$ cat src/rtl/alu_pkg.sv
// Shared types for the multi-cycle ALU: operation codes and control states.
package alu_pkg;

    typedef enum logic [2:0] {
        OP_ADD = 3'b000,
        OP_SUB = 3'b001,
        OP_AND = 3'b010,
        OP_NOT = 3'b011,
        OP_OR  = 3'b100,
        OP_XOR = 3'b101,
        OP_SHL = 3'b110,
        OP_MUL = 3'b111
    } alu_op_t;

    typedef enum logic [1:0] {
        IDLE = 2'd0,
        BUSY = 2'd1,
        DONE = 2'd2
    } alu_state_t;

endpackage

$ cat src/rtl/alu_mul_iter.sv
// Iterative shift-add multiplier: one partial product per cycle, WIDTH cycles,
// low WIDTH bits of the unsigned product, single-cycle done pulse.
module alu_mul_iter #(
    parameter int unsigned WIDTH = 16
) (
    input  logic             clk,
    input  logic             rst_n,
    input  logic             start,
    input  logic [WIDTH-1:0] a,
    input  logic [WIDTH-1:0] b,
    output logic             done,
    output logic [WIDTH-1:0] product
);

    localparam int unsigned CW = $clog2(WIDTH);

    logic [WIDTH-1:0] mcand;
    logic [WIDTH-1:0] mplier;
    logic [WIDTH-1:0] acc;
    logic [CW-1:0]    cnt;
    logic             busy;

    always_ff @(posedge clk) begin
        if (!rst_n) begin
            mcand  <= '0;
            mplier <= '0;
            acc    <= '0;
            cnt    <= '0;
            busy   <= 1'b0;
            done   <= 1'b0;
        end else if (start) begin
            mcand  <= a;
            mplier <= b;
            acc    <= '0;
            cnt    <= '0;
            busy   <= 1'b1;
            done   <= 1'b0;
        end else if (busy) begin
            // Always run all WIDTH steps so latency never depends on operands.
            if (mplier[0]) begin
                acc <= acc + mcand;
            end
            mcand  <= mcand << 1;
            mplier <= mplier >> 1;
            cnt    <= cnt + CW'(1);
            if (cnt == CW'(WIDTH - 1)) begin
                busy <= 1'b0;
                done <= 1'b1;
            end
        end else begin
            done <= 1'b0;
        end
    end

    assign product = acc;

endmodule

$ cat src/rtl/alu_mc.sv
// Multi-cycle ALU with valid/ready handshakes on request and response.
// Macro ALU_MC_MUL_EN enables the iterative multiplier for op 111.
module alu_mc
    import alu_pkg::*;
#(
    parameter int unsigned WIDTH = 16
) (
    input  logic             clk,
    input  logic             rst_n,
    input  logic [WIDTH-1:0] val_A,
    input  logic [WIDTH-1:0] val_B,
    input  logic [2:0]       ALU_op,
    input  logic             in_valid,
    output logic             in_ready,
    output logic [WIDTH-1:0] ALU_out,
    output logic             Z,
    output logic             N,
    output logic             C,
    output logic             V,
    output logic             out_valid,
    input  logic             out_ready,
    output logic             op_err
);

    localparam int unsigned MSB = WIDTH - 1;
    localparam int unsigned SHW = $clog2(WIDTH);

    alu_state_t       state;
    alu_op_t          op_c;
    logic [WIDTH-1:0] res_c;
    logic [WIDTH:0]   sum_c;
    logic [2*WIDTH-1:0] shl_c;
    logic [SHW-1:0]   sh_amt_c;
    logic             c_c;
    logic             v_c;
    logic             err_c;
    logic             is_mul_c;
    logic             mul_start_c;
    logic             mul_done_c;
    logic [WIDTH-1:0] mul_prod_c;

    assign op_c        = alu_op_t'(ALU_op);
    assign mul_start_c = (state == IDLE) && in_valid && is_mul_c;

`ifdef ALU_MC_MUL_EN
    assign is_mul_c = (op_c == OP_MUL);

    alu_mul_iter #(
        .WIDTH   (WIDTH)
    ) u_mul (
        .clk     (clk),
        .rst_n   (rst_n),
        .start   (mul_start_c),
        .a       (val_A),
        .b       (val_B),
        .done    (mul_done_c),
        .product (mul_prod_c)
    );
`else
    assign is_mul_c   = 1'b0;
    assign mul_done_c = mul_start_c;
    assign mul_prod_c = '0;
`endif

    // Single-cycle datapath, evaluated on the live inputs and captured at acceptance.
    always_comb begin
        res_c    = '0;
        sum_c    = '0;
        c_c      = 1'b0;
        v_c      = 1'b0;
        err_c    = 1'b0;
        sh_amt_c = val_B[SHW-1:0];
        shl_c    = {{WIDTH{1'b0}}, val_A} << sh_amt_c;
        case (op_c)
            OP_ADD: begin
                sum_c = {1'b0, val_A} + {1'b0, val_B};
                res_c = sum_c[WIDTH-1:0];
                c_c   = sum_c[WIDTH];
                v_c   = (val_A[MSB] == val_B[MSB]) && (res_c[MSB] != val_A[MSB]);
            end
            OP_SUB: begin
                res_c = val_A - val_B;
                c_c   = (val_A >= val_B);
                v_c   = (val_A[MSB] != val_B[MSB]) && (res_c[MSB] != val_A[MSB]);
            end
            OP_AND: res_c = val_A & val_B;
            OP_NOT: res_c = ~val_B;
            OP_OR:  res_c = val_A | val_B;
            OP_XOR: res_c = val_A ^ val_B;
            OP_SHL: begin
                res_c = shl_c[WIDTH-1:0];
                c_c   = (sh_amt_c != '0) && shl_c[WIDTH];
            end
            OP_MUL: begin
`ifdef ALU_MC_MUL_EN
                err_c = 1'b0;
`else
                err_c = 1'b1;
`endif
            end
            default: err_c = 1'b1;
        endcase
    end

    // Control FSM with registered handshake and result outputs.
    always_ff @(posedge clk) begin
        if (!rst_n) begin
            state     <= IDLE;
            in_ready  <= 1'b1;
            out_valid <= 1'b0;
            ALU_out   <= '0;
            Z         <= 1'b0;
            N         <= 1'b0;
            C         <= 1'b0;
            V         <= 1'b0;
            op_err    <= 1'b0;
        end else begin
            case (state)
                IDLE: begin
                    if (in_valid) begin
                        in_ready <= 1'b0;
                        if (is_mul_c) begin
                            state <= BUSY;
                        end else begin
                            state     <= DONE;
                            out_valid <= 1'b1;
                            ALU_out   <= res_c;
                            Z         <= (res_c == '0);
                            N         <= res_c[MSB];
                            C         <= c_c;
                            V         <= v_c;
                            op_err    <= err_c;
                        end
                    end
                end
                BUSY: begin
                    if (mul_done_c) begin
                        state     <= DONE;
                        out_valid <= 1'b1;
                        ALU_out   <= mul_prod_c;
                        Z         <= (mul_prod_c == '0);
                        N         <= mul_prod_c[MSB];
                        C         <= 1'b0;
                        V         <= 1'b0;
                        op_err    <= 1'b0;
                    end
                end
                DONE: begin
                    if (out_ready) begin
                        state     <= IDLE;
                        in_ready  <= 1'b1;
                        out_valid <= 1'b0;
                        ALU_out   <= '0;
                        Z         <= 1'b0;
                        N         <= 1'b0;
                        C         <= 1'b0;
                        V         <= 1'b0;
                        op_err    <= 1'b0;
                    end
                end
                default: begin
                    state     <= IDLE;
                    in_ready  <= 1'b1;
                    out_valid <= 1'b0;
                    ALU_out   <= '0;
                    Z         <= 1'b0;
                    N         <= 1'b0;
                    C         <= 1'b0;
                    V         <= 1'b0;
                    op_err    <= 1'b0;
                end
            endcase
        end
    end

endmodule

$ cat config.mk
export PLATFORM = asap7
export DESIGN_NAME = alu_mc
export DESIGN_NICKNAME = d
export VERILOG_FILES = /design/src/rtl/alu_pkg.sv /design/src/rtl/alu_mul_iter.sv /design/src/rtl/alu_mc.sv
export SDC_FILE = /design/constraint.sdc
export NUM_CORES = 1
export LEC_CHECK = 0
export BUFFER_PORTS_ARGS = -buffer_cell BUFx2_ASAP7_75t_R
export CORE_ASPECT_RATIO = 1.75
export CORE_UTILIZATION = 60
export CORNER = TC
export DETAILED_ROUTE_END_ITERATION = 10
export PLACE_DENSITY = 0.93
export SLEW_MARGIN = 20
export SYNTH_ARGS = -nofsm -noshare
export SYNTH_HDL_FRONTEND = slang
export SYNTH_HIERARCHICAL = 1
export SYNTH_MINIMUM_KEEP_SIZE = 0
export SYNTH_SLANG_ARGS = --single-unit
$ cat constraint.sdc
# times in ps, capacitances in fF
create_clock -name clk -period 1410 [get_ports clk]
set_clock_uncertainty 10 [all_clocks]
set_input_delay 141 -clock clk [delete_from_list [all_inputs] [get_ports clk]]
set_output_delay 141 -clock clk [all_outputs]
set_load 1 [all_outputs]
After elaboration in Yosys (flattened, before gate mapping)
Index checks and enable logic that the tools add are counted.
{"block": "classes", "n_eq_ne": 15, "shifts": 1, "mux": 26, "add_sub_neg": 2, "reduce_logical": 8, "bitwise": 5, "n_lt_le_gt_ge": 1}
{"cell": "$pmux W16 S7", "n": 1}
{"cell": "$pmux W16 S3", "n": 1}
{"cell": "$mux W16", "n": 2}
{"cell": "$pmux W1 S3", "n": 8}
{"cell": "$add A16 B16 Y17", "n": 1}
{"cell": "$shl A16 B4 Y17", "n": 1}
{"cell": "$and A16 B16 Y16", "n": 1}
{"cell": "$ge A16 B16 Y1", "n": 1}
{"cell": "$logic_not A16 Y1", "n": 1}
{"cell": "$not A16 Y16", "n": 1}
{"cell": "$or A16 B16 Y16", "n": 1}
{"cell": "$sub A16 B16 Y16", "n": 1}
{"cell": "$xor A16 B16 Y16", "n": 1}
{"cell": "$eq A3 B3 Y1 const B", "n": 4}
{"cell": "$mux W1", "n": 10}
{"cell": "$eq A3 B2 Y1 const B", "n": 2}
{"cell": "$pmux W2 S3", "n": 1}
{"cell": "$mux W2", "n": 2}
{"cell": "$ne A2 B2 Y1 const B", "n": 2}
{"cell": "$reduce_bool A4 Y1", "n": 1}
{"cell": "$eq A3 B1 Y1 const B", "n": 1}
{"cell": "$logic_and A1 B1 Y1", "n": 3}
{"cell": "$logic_not A3 Y1", "n": 1}
{"cell": "$ne A1 B1 Y1", "n": 3}
{"cell": "7 further kinds", "n": 7}
{"block": "totals", "reg_bits": 25, "word_cells": 67, "input_bits": 39}

Longest topological paths before layout
Gate-level depths: netlist of the first run.
{"block": "logic_depth", "word_depth": 6, "ltp_mapped": 20, "mapped_depth_nobuf": 18}

Least setup slack after synthesis of the first run
Ideal clock, no wire load.
{"block": "synth_path", "path_kind": "input to register", "from": "in val_B[0]", "to": "reg ALU_out[15]", "setup_ps": 17.8, "t_arrival_ps": 629.3, "cell_stages": 20, "path_slack_ps": 752.9, "cell_sequence": "BUFx6f > AND2x4 > FAx1 > INVx1 > FAx1 > INVx1 > MAJx2 > OA211x2 > AO211x2 > AO31x2 > OA211x2 > BUFx6f > FAx1 > AO21x1 > OA21x2 > OA211x2 > OA21x2 > NAND2x1 > OA21x2 > OA21x2"}
{"block": "synth_via", "elab_chain_len": 4}
{"item": "from (decl)", "line": "alu_mc.sv:11", "text": "input logic [WIDTH-1:0] val_B,"}
{"item": "$sub A16 B16 Y16, or another cell as far along", "line": "alu_mc.sv:82", "text": "res_c = val_A - val_B;"}
{"item": "$pmux W16 S7 *", "line": "alu_mc.sv:74", "text": "case (op_c)"}
{"item": "$mux W16 *", "line": "alu_mc.sv:120", "text": "if (in_valid) begin"}
{"item": "$pmux W16 S3 *", "line": "alu_mc.sv:118", "text": "case (state)"}
{"item": "to (signal assigned)", "line": "alu_mc.sv:127", "text": "ALU_out <= res_c;"}
{"item": "to (signal assigned)", "line": "alu_mc.sv:140", "text": "ALU_out <= mul_prod_c;"}
{"item": "to (decl)", "line": "alu_mc.sv:15", "text": "output logic [WIDTH-1:0] ALU_out,"}
Mark *: on every way between the ends. The rest lies on a longest branch, timed or not. The select of a mux whose other input is x is not followed.
A chain may end at the register's enable or synchronous reset.

Worst setup path in the final report of the first run
Ends and elaborated chain as after synthesis.

==> results of run 1 <==
cell usage in the layout, fill, tap and decap left out, types with 16 or more instances in the layout:
cell      synthesis  routed
BUFx2            29      61
NAND2x1          45      45
MAJx2            17      17
XNOR2x2          16      16
INVx1            67      67
DFFHQNx1         22      22
OR3x1            44      44
OR2x2            17      17
AND2x2           49      49
AO21x1           57      57
AND3x1           18      18
OA211x2          55      55
OA21x2           28      28
critical path, cell delays in order:
cell and delay [ps]:
BUFx2 82, AND2x4 44, FAx1 18, INVx1 25
FAx1 31, INVx1 22, MAJx2 28, OA211x2 37
AO211x2 40, AND3x2 36, OA211x2 37, FAx1 41
AO21x1 25, OA21x2 23, OA211x2 31, OA21x2 20
NAND2x1 13, OA21x2 21, OA21x2 20
kinds of logic (layout without fill, tap and decap cells):
logic type | Yosys count | after routing | share of synthesized area
buffers and inverters | 121 | 136 | 0.107
AO/OA/AOI/OAI | 231 | 231 | 0.407
AND/OR/NAND/NOR | 221 | 221 | 0.290
adder cells (fa/ha/maj) | 22 | 22 | 0.0466
XOR/XNOR | 25 | 25 | 0.0575
flip-flops | 22 | 22 | 0.0920
power groups by stage:
stage	Sequential [mW]	Clock, mW	Combinational, mW
2_1_floorplan	0.0216	0	0.0513
3_3_place_gp	0.0217	0	0.0577
3_5_place_dp	0.0218	0	0.0588
4_1_cts	0.0210	0.0107	0.0589
5_1_grt	0.0211	0.0113	0.0616
6_report	0.0210	0.0107	0.0597
area by class of cell:
cell class / count / area [um2] / share of cell area
tap: 104 / 3.03 / 0.0413
timing repair buffer: 61 / 4.45 / 0.0606
clock buffer: 4 / 0.423 / 0.00576
multi-input combinational: 499 / 55.9 / 0.762
inverter: 71 / 3.16 / 0.0431
sequential: 22 / 6.42 / 0.0875
per-layer routing:
metal | global-route usage | routed length (um)
M2 | 0.218 | 443
M3 | 0.305 | 983
M4 | 0.0232 | 192
M5 | 0.0796 | 166
M6 | 0.000811 | 1
M7 | 0.00754 | 11
final timing paths:
kind | endpoint | slack, ps
worst max-delay path | ALU_out[15]$_SDFFE_PN0P_ | 702
worst min-delay path | ALU_out[12]$_SDFFE_PN0P_ | 59
worst max register to register | Z$_SDFFE_PN0P_ | 1098
worst min register to register | ALU_out[12]$_SDFFE_PN0P_ | 59
flip-flops by register name, indices dropped and copies added, names as in the netlist:
signal / count
op_err: 1
out_valid: 1
Z: 1
ALU_out: 16
in_ready: 1
V: 1
C: 1
==> metrics, run 1 <==
Sw Share 0.418; Area after DPL around 73 um2; Worst Setup SP val_B[0]; worst vdd ir roughly 330 uV; vias in the first global route 6007; Routed wire per std cell approximately 2.4 um; final wirelength approximately 1.8 mm; Hold Crit Depth 2; Most used DFF post-synth DFFHQNx1; drt via density around 8.5; critical path type input port to flop; ant diodes 0; final setup fails 0; die height roughly 16 um; Fin. Hold Viols 0; Mean Syn Cell Area around 0.11 um2; Hold Crit Class flop to flop; r2r startpoint out_valid$_SDFFE_PN0P_; cell accounting for the most synthesized area DFFHQNx1; DP Worst Slack ~650 ps; part of the power in registers 0.230; cell with the most instances after synthesis INVx1; Logic pwr share 0.653; PD cells 1250 mW/mm2; FFs w/ async S/R, synth 0; outcome complete, no violations; FMAX between 1000 and 1500 MHz; synthesized area ~70 um2; worst-path fanout max 48; Slew headroom 0.446; CP Capture Type flop; GRT Overall Usage 0.132; pin count of the biggest net entering global routing 49; CTS Buf Count 3; RSZ-0062 raised after global routing no; fin nets 702; floorplan row count 52; Routability Congestion ~0.62; Initial Util 0.613; Placed Instances approximately 760; CTS root buf BUFx4; P_sw between 0.03 and 0.04 mW; Area contributors post-synth DFFHQNx1, OA211x2, AO21x1, AND2x2, NAND2x1; Mapped Cells between 600 and 700; area delta synth->final 5.16%; Floorplan Core Area between 100 and 150 um2; Syn. warnings 32; Slew Limit Fails 0; post-CTS sizing 0; Slew @ Worst Pin 177 ps; grt ovf 0; CTS tree built; Via Count approximately 6400; Worst-path clk slew 23 ps; non-filler instance count after layout 761; drt initial violations 199; Final Worst Setup Slack roughly 700 ps; Pint approximately 0.053 mW; total power approximately 0.091 mW; top cell type's share of synthesized area 0.0920; Startpoint Class input port; PortBufs slightly above 60; clock buffer depth 2; I/O pin cnt a little over 60; Mapped Nets 686; max cap viols 0; period utilization 0.502; DP HPWL ~1.5 mm; register area share after synthesis 0.0920; first-pass GRT wire length around 2.8 mm; CP required 1442 ps; drt drc 0; Core Util, Final 0.645; Leakage ~57 nW; number of distinct library cells after synthesis between 40 and 50; setup repair bufs after CTS 0; worst hold slack 59.4 ps; FILL cells ~640; path depth of the worst reg2reg path 6; post-route ant nets 0; Data arrival, critical path ~740 ps; H-tree depth 1; Tmin final 708 ps; clock sinks 22; DRT Pass-1 Iters 4; Total Neg Setup Slack 0 ps; die width just over 10 um; top post-synthesis cells by count INVx1, AO21x1, OA211x2; die area between 150 and 200 um2; Clk Latency, worst-skew pair approximately 53 ps; Yosys reg bits 22; CTS Hold Buffers Added 0; clock network power share 0.118; post-layout instance area roughly 73 um2; share of cells above drive strength 1 0.441; Hold Startpoint ALU_out[12]$_SDFFE_PN0P_
No activity file was read; power rests on OpenSTA's default activity.
==> run 2, diff against run 1 <==
CORE_UTILIZATION = 55   (was 60)
PLACE_DENSITY = 0.9   (was 0.93)
clock period = 618 ps   (was 1410 ps; I/O delays follow)
==> metrics, run 2 (synthesized netlist as in run 1, its figures left out) <==
Routability Congestion 0.647 (+4.4%); path depth of the worst reg2reg path 6 (unchanged); first-pass GRT wire length 2.83 mm (+1.2%); drt via density 8.44 (-0.13%); ant diodes 0 (unchanged); CTS tree built; Worst Setup SP val_A[0]; post-CTS sizing 0 (unchanged); die height 16.9 um (+3.9%); r2r startpoint out_valid$_SDFFE_PN0P_; FMAX about 1800 MHz; Slew headroom 0.486 (+0.0405); share of cells above drive strength 1 0.445 (+0.00338); clock buffer depth 2 (unchanged); setup repair bufs after CTS 0 (unchanged); PD cells 2800 mW/mm2 (+130%); Tmin final 548 ps; vias in the first global route 6009 (+0.033%); die area 178 um2 (+7.6%); final wirelength 1.86 mm (+3.2%); post-route ant nets 0 (unchanged); worst-path fanout max 5 (-90%); Crit. path cell count 19 (unchanged); M2 wire length 468 um (+5.6%); Slew Limit Fails 0 (unchanged); cell with the most instances on the worst path OA21x2; worst vdd ir 1080 uV (+230%); period utilization 0.887; fin nets 707 (+0.71%); Initial Util 0.564 (-0.0490); H-tree depth 1 (unchanged); drt initial violations 220 (+11%); Routed wire per std cell 2.41 um (+2.1%); Area after DPL 73.5 um2 (+0.76%); area delta synth->final 5.79%; CP required 650 ps (-792 ps); CP Capture Type flop; crit-path cells BUFx2, AND2x4, FAx1, INVx1, FAx1, INVx1, MAJx2, OA211x2, AO211x2, AO31x2, OA211x2, FAx1, AO21x1, OA21x2, OA211x2, OA21x2, NAND2x1, OA21x2, OA21x2; GRT Overall Usage 0.123 (-0.00844); Leakage 57.1 nW (+0.66%); DP HPWL 1.50 mm (+1.2%); Data arrival, critical path 580 ps (-160 ps); Biggest register ALU_out; Hold Crit Depth 3 (+1); Total Neg Setup Slack 0 ps (unchanged); Hold Crit Class input port to flop; Clk Latency, worst-skew pair 53 ps (about the same); die width 10.5 um (+3.6%); floorplan row count 54 (+3.8%); M4 wire len 196 um (+2.1%); CP bufs+invs 3 (unchanged); Fin. Hold Viols 0 (unchanged); cell family contributing the most delay on the critical path compound AO/OA/AOI/OAI gates; Worst-path clk slew 23 ps (about the same); commonest non-fill, non-tap cell in the layout INVx1; CTS root buf BUFx4; outcome complete, no violations; Hold Startpoint out_ready; CTS Hold Buffers Added 0 (unchanged); Crit-path slowest cell OA211x2; max cap viols 0 (unchanged); critical path type input port to flop; Top Layer Used M5; I/O pin cnt 62 (unchanged); grt ovf 0 (unchanged); Slew @ Worst Pin 164 ps (-13.0 ps); max FFs per register 16 (unchanged); M3 routed WL 1.04 mm (+6.1%); post-layout instance area 73.8 um2 (+0.60%); CTS Buf Count 3 (unchanged); Startpoint Class input port; Via Count 6492 (+0.92%); drt drc 0 (unchanged); pin count of the biggest net entering global routing 48 (-2.0%); crit-path max cell delay 43 ps (-39 ps); DRT Pass-1 Iters 4 (unchanged); Floorplan Core Area 124 um2 (+8.7%); FILL cells 685 (+6.7%); final setup fails 0 (unchanged); clock sinks 22 (unchanged); most frequent cells in the layout INVx1, BUFx2, AO21x1, OA211x2, AND2x2; RSZ-0062 raised after global routing no; PortBufs 61 (unchanged)
-- run 2: cell types whose count changed in the layout (fill, tap and decap cells not counted) --
cell	previous run	this run
BUFx3	0	5
BUFx4f	1	0
-- run 2: path summary, 6_finish.rpt --
path	endpoint	slack [ps]
hold reg to reg	ALU_out[12]$_SDFFE_PN0P_	60
setup reg to reg	Z$_SDFFE_PN0P_	303
hold / removal	out_valid$_SDFFE_PN0P_	33
setup / recovery	ALU_out[15]$_SDFFE_PN0P_	70
-- run 2: stage by stage --
stage / setup WS [ps] / instances / util / total power [mW] / hold WS [ps]
5_1_grt: 57.6 / 769 / 0.597 / 0.212 / 34.3
4_1_cts: 74.6 / 769 / 0.597 / 0.204 / 33.7
3_3_place_gp: 21.7 / 766 / 0.594 / 0.182 / 59.4
2_1_floorplan: 40.1 / 642 / - / 0.166 / 57.5
6_report: 69.9 / 769 / 0.597 / 0.207 / 33.4
3_5_place_dp: 13.8 / 766 / 0.594 / 0.185 / 60.8
-- run 2: worst register-to-register path, delay by kind of cell (launching register included) --
kind	cells	stage delay (ps)
AND/OR/NAND/NOR	4	164
AO/OA/AOI/OAI	2	53
flip-flops	1	77
-- run 2: power by group --
part	internal (mW)	total, mW	switching [mW]
clock network	0.00889	0.0214	0.0125
registers	0.0460	0.0479	0.00183
logic	0.0639	0.138	0.0737
-- run 2: area by class of cell --
type	count	area, um2	share of cell area
timing repair buffer	66	4.88	0.0662
sequential	22	6.42	0.0869
clock buffer	3	0.306	0.00415
inverter	71	3.16	0.0429
multi-input combinational	499	55.9	0.757
tap	108	3.15	0.0427
-- run 2: routing by layer --
metal	global-route usage	vias to the layer above
M1	-	2372
M2	0.207	3374
M3	0.297	618
M4	0.0171	128
M5	0.0676	0
M6	0	0
M7	0	-
==> run 3, diff against run 2 <==
ABC_CLOCK_PERIOD_IN_PS = 618   (was default)
CORE_MARGIN = 2   (was default)
REMOVE_ABC_BUFFERS = 1   (was default)
==> metrics, run 3 (synthesized netlist as in run 1, its figures left out) <==
Routed wire per std cell 2.44 um (+1.2%); clock sinks 22 (unchanged); DP HPWL 1.52 mm (+1.5%); Slew @ Worst Pin 167 ps (+2.44 ps); vias in the first global route 5769 (-4.0%); Slew Limit Fails 0 (unchanged); CTS Buf Count 3 (unchanged); period utilization 0.891 (+0.00426); CTS tree built; FMAX 1820 MHz (-0.48%); M4 wire len 209 um (+6.6%); M2 wire length 483 um (+3.2%); share of cells above drive strength 1 0.444 (-0.000841); worst-path fanout max 5 (unchanged); CTS root buf BUFx4; setup repair bufs after CTS 0 (unchanged); I/O pin cnt 62 (unchanged); commonest non-fill, non-tap cell in the layout INVx1; PortBufs 61 (unchanged); area delta synth->final 5.66%; max FFs per register 16 (unchanged); die width 12.5 um (+19%); outcome complete, no violations; worst vdd ir 1050 uV (-2.1%); M3 routed WL 1.03 mm (-1.2%); Worst-path clk slew 23 ps (about the same); ant diodes 0 (unchanged); drt initial violations 185 (-16%); post-CTS sizing 0 (unchanged); CP required 649 ps (about the same); Clk Latency, worst-skew pair 52 ps (about the same); Biggest register ALU_out; crit-path max cell delay 44 ps (about the same); Startpoint Class input port; CP Capture Type flop; H-tree depth 1 (unchanged); Leakage 57.0 nW (-0.18%); crit-path cells BUFx2, AND2x4, FAx1, INVx1, FAx1, INVx1, MAJx2, OA211x2, AO211x2, AO31x2, OA211x2, FAx1, AO21x1, OA21x2, OA211x2, OA21x2, NAND2x1, OA21x2, OA21x2; floorplan row count 54 (unchanged); final setup fails 0 (unchanged); fin nets 706 (-0.14%); Top Layer Used M5; first-pass GRT wire length 2.85 mm (+0.56%); final wirelength 1.87 mm (+1.0%); Fin. Hold Viols 0 (unchanged); RSZ-0062 raised after global routing no; Routability Congestion 0.653 (+1.0%); Total Neg Setup Slack 0 ps (unchanged); grt ovf 0 (unchanged); drt drc 0 (unchanged); pin count of the biggest net entering global routing 48 (unchanged); Crit-path slowest cell FAx1; Tmin final 551 ps (+2.63 ps); total power 0.206 mW (-0.53%); DP Worst Slack 9.97 ps (-3.79 ps); max cap viols 0 (unchanged); die area 236 um2 (+33%); drt via density 8.41 (-0.39%); die height 18.9 um (+12%); worst hold slack 34.2 ps (+0.799 ps); Slew headroom 0.478 (-0.00763); Via Count 6458 (-0.52%); FILL cells 664 (-3.1%); Floorplan Core Area 123 um2 (-0.64%); post-route ant nets 0 (unchanged); critical path type input port to flop; CTS Hold Buffers Added 0 (unchanged); DRT Pass-1 Iters 4 (unchanged); Initial Util 0.568 (+0.00362); clock buffer depth 2 (unchanged); Data arrival, critical path 582 ps (+2 ps); PD cells 2790 mW/mm2 (-0.41%); cell with the most instances on the worst path OA21x2; Hold Crit Class input port to flop; most frequent cells in the layout INVx1, BUFx2, AO21x1, OA211x2, AND2x2; GRT Overall Usage 0.0912 (-0.0319); Final Worst Setup Slack 67.3 ps (-2.63 ps)
## run 3: cell types whose count changed in the layout (fill, tap and decap cells not counted), sizes merged
cell | before | now
BUF | 69 | 68
## run 3: final cells by class
class | instances | area, um2 | area share
sequential | 22 | 6.42 | 0.0870
multi-input combinational | 499 | 55.9 | 0.758
timing repair buffer | 65 | 4.80 | 0.0651
tap | 108 | 3.15 | 0.0427
clock buffer | 3 | 0.306 | 0.00415
inverter | 71 | 3.16 | 0.0429
## run 3: routing by layer
| layer | track usage | vias up |
|---|---|---|
| M2 | 0.159 | 3352 |
| M3 | 0.217 | 612 |
| M1 | - | 2370 |
| M5 | 0.0445 | 0 |
| M6 | 0 | 0 |
| M4 | 0.0139 | 124 |
| M7 | 0 | - |
## run 3: worst max-delay path: cells and delay by family
kind,cells,cell delay (ps)
compound gates,10,283
fa+ha+maj,4,133
buf+inv,3,61
simple gates,2,38
## run 3: where the power goes
part / switching, mW / leakage (nW) / internal [mW] / total, mW
clock network: 0.0120 / 0.358 / 0.00888 / 0.0209
logic: 0.0731 / 51.8 / 0.0637 / 0.137
registers: 0.00190 / 4.91 / 0.0460 / 0.0480
total: 0.0870 / 57.0 / 0.119 / 0.206
## run 3: path summary, 6_finish.rpt
path | from | slack (ps) | endpoint | depth (start not counted)
max reg2reg | out_valid$_SDFFE_PN0P_ | 307 | Z$_SDFFE_PN0P_ | 6
min reg2reg | ALU_out[10]$_SDFFE_PN0P_ | 60 | ALU_out[10]$_SDFFE_PN0P_ | 2
min | out_ready | 34 | out_valid$_SDFFE_PN0P_ | 3
max | val_A[0] | 67 | ALU_out[15]$_SDFFE_PN0P_ | 19
## run 3: through the flow
stage,utilization,instance area (um2),cells
finish,0.600,73.7,768
global route,0.600,73.7,768
CTS,0.600,73.7,768
detailed placement,0.598,73.4,765
global placement,0.598,73.4,765
floorplan,-,65.4,592
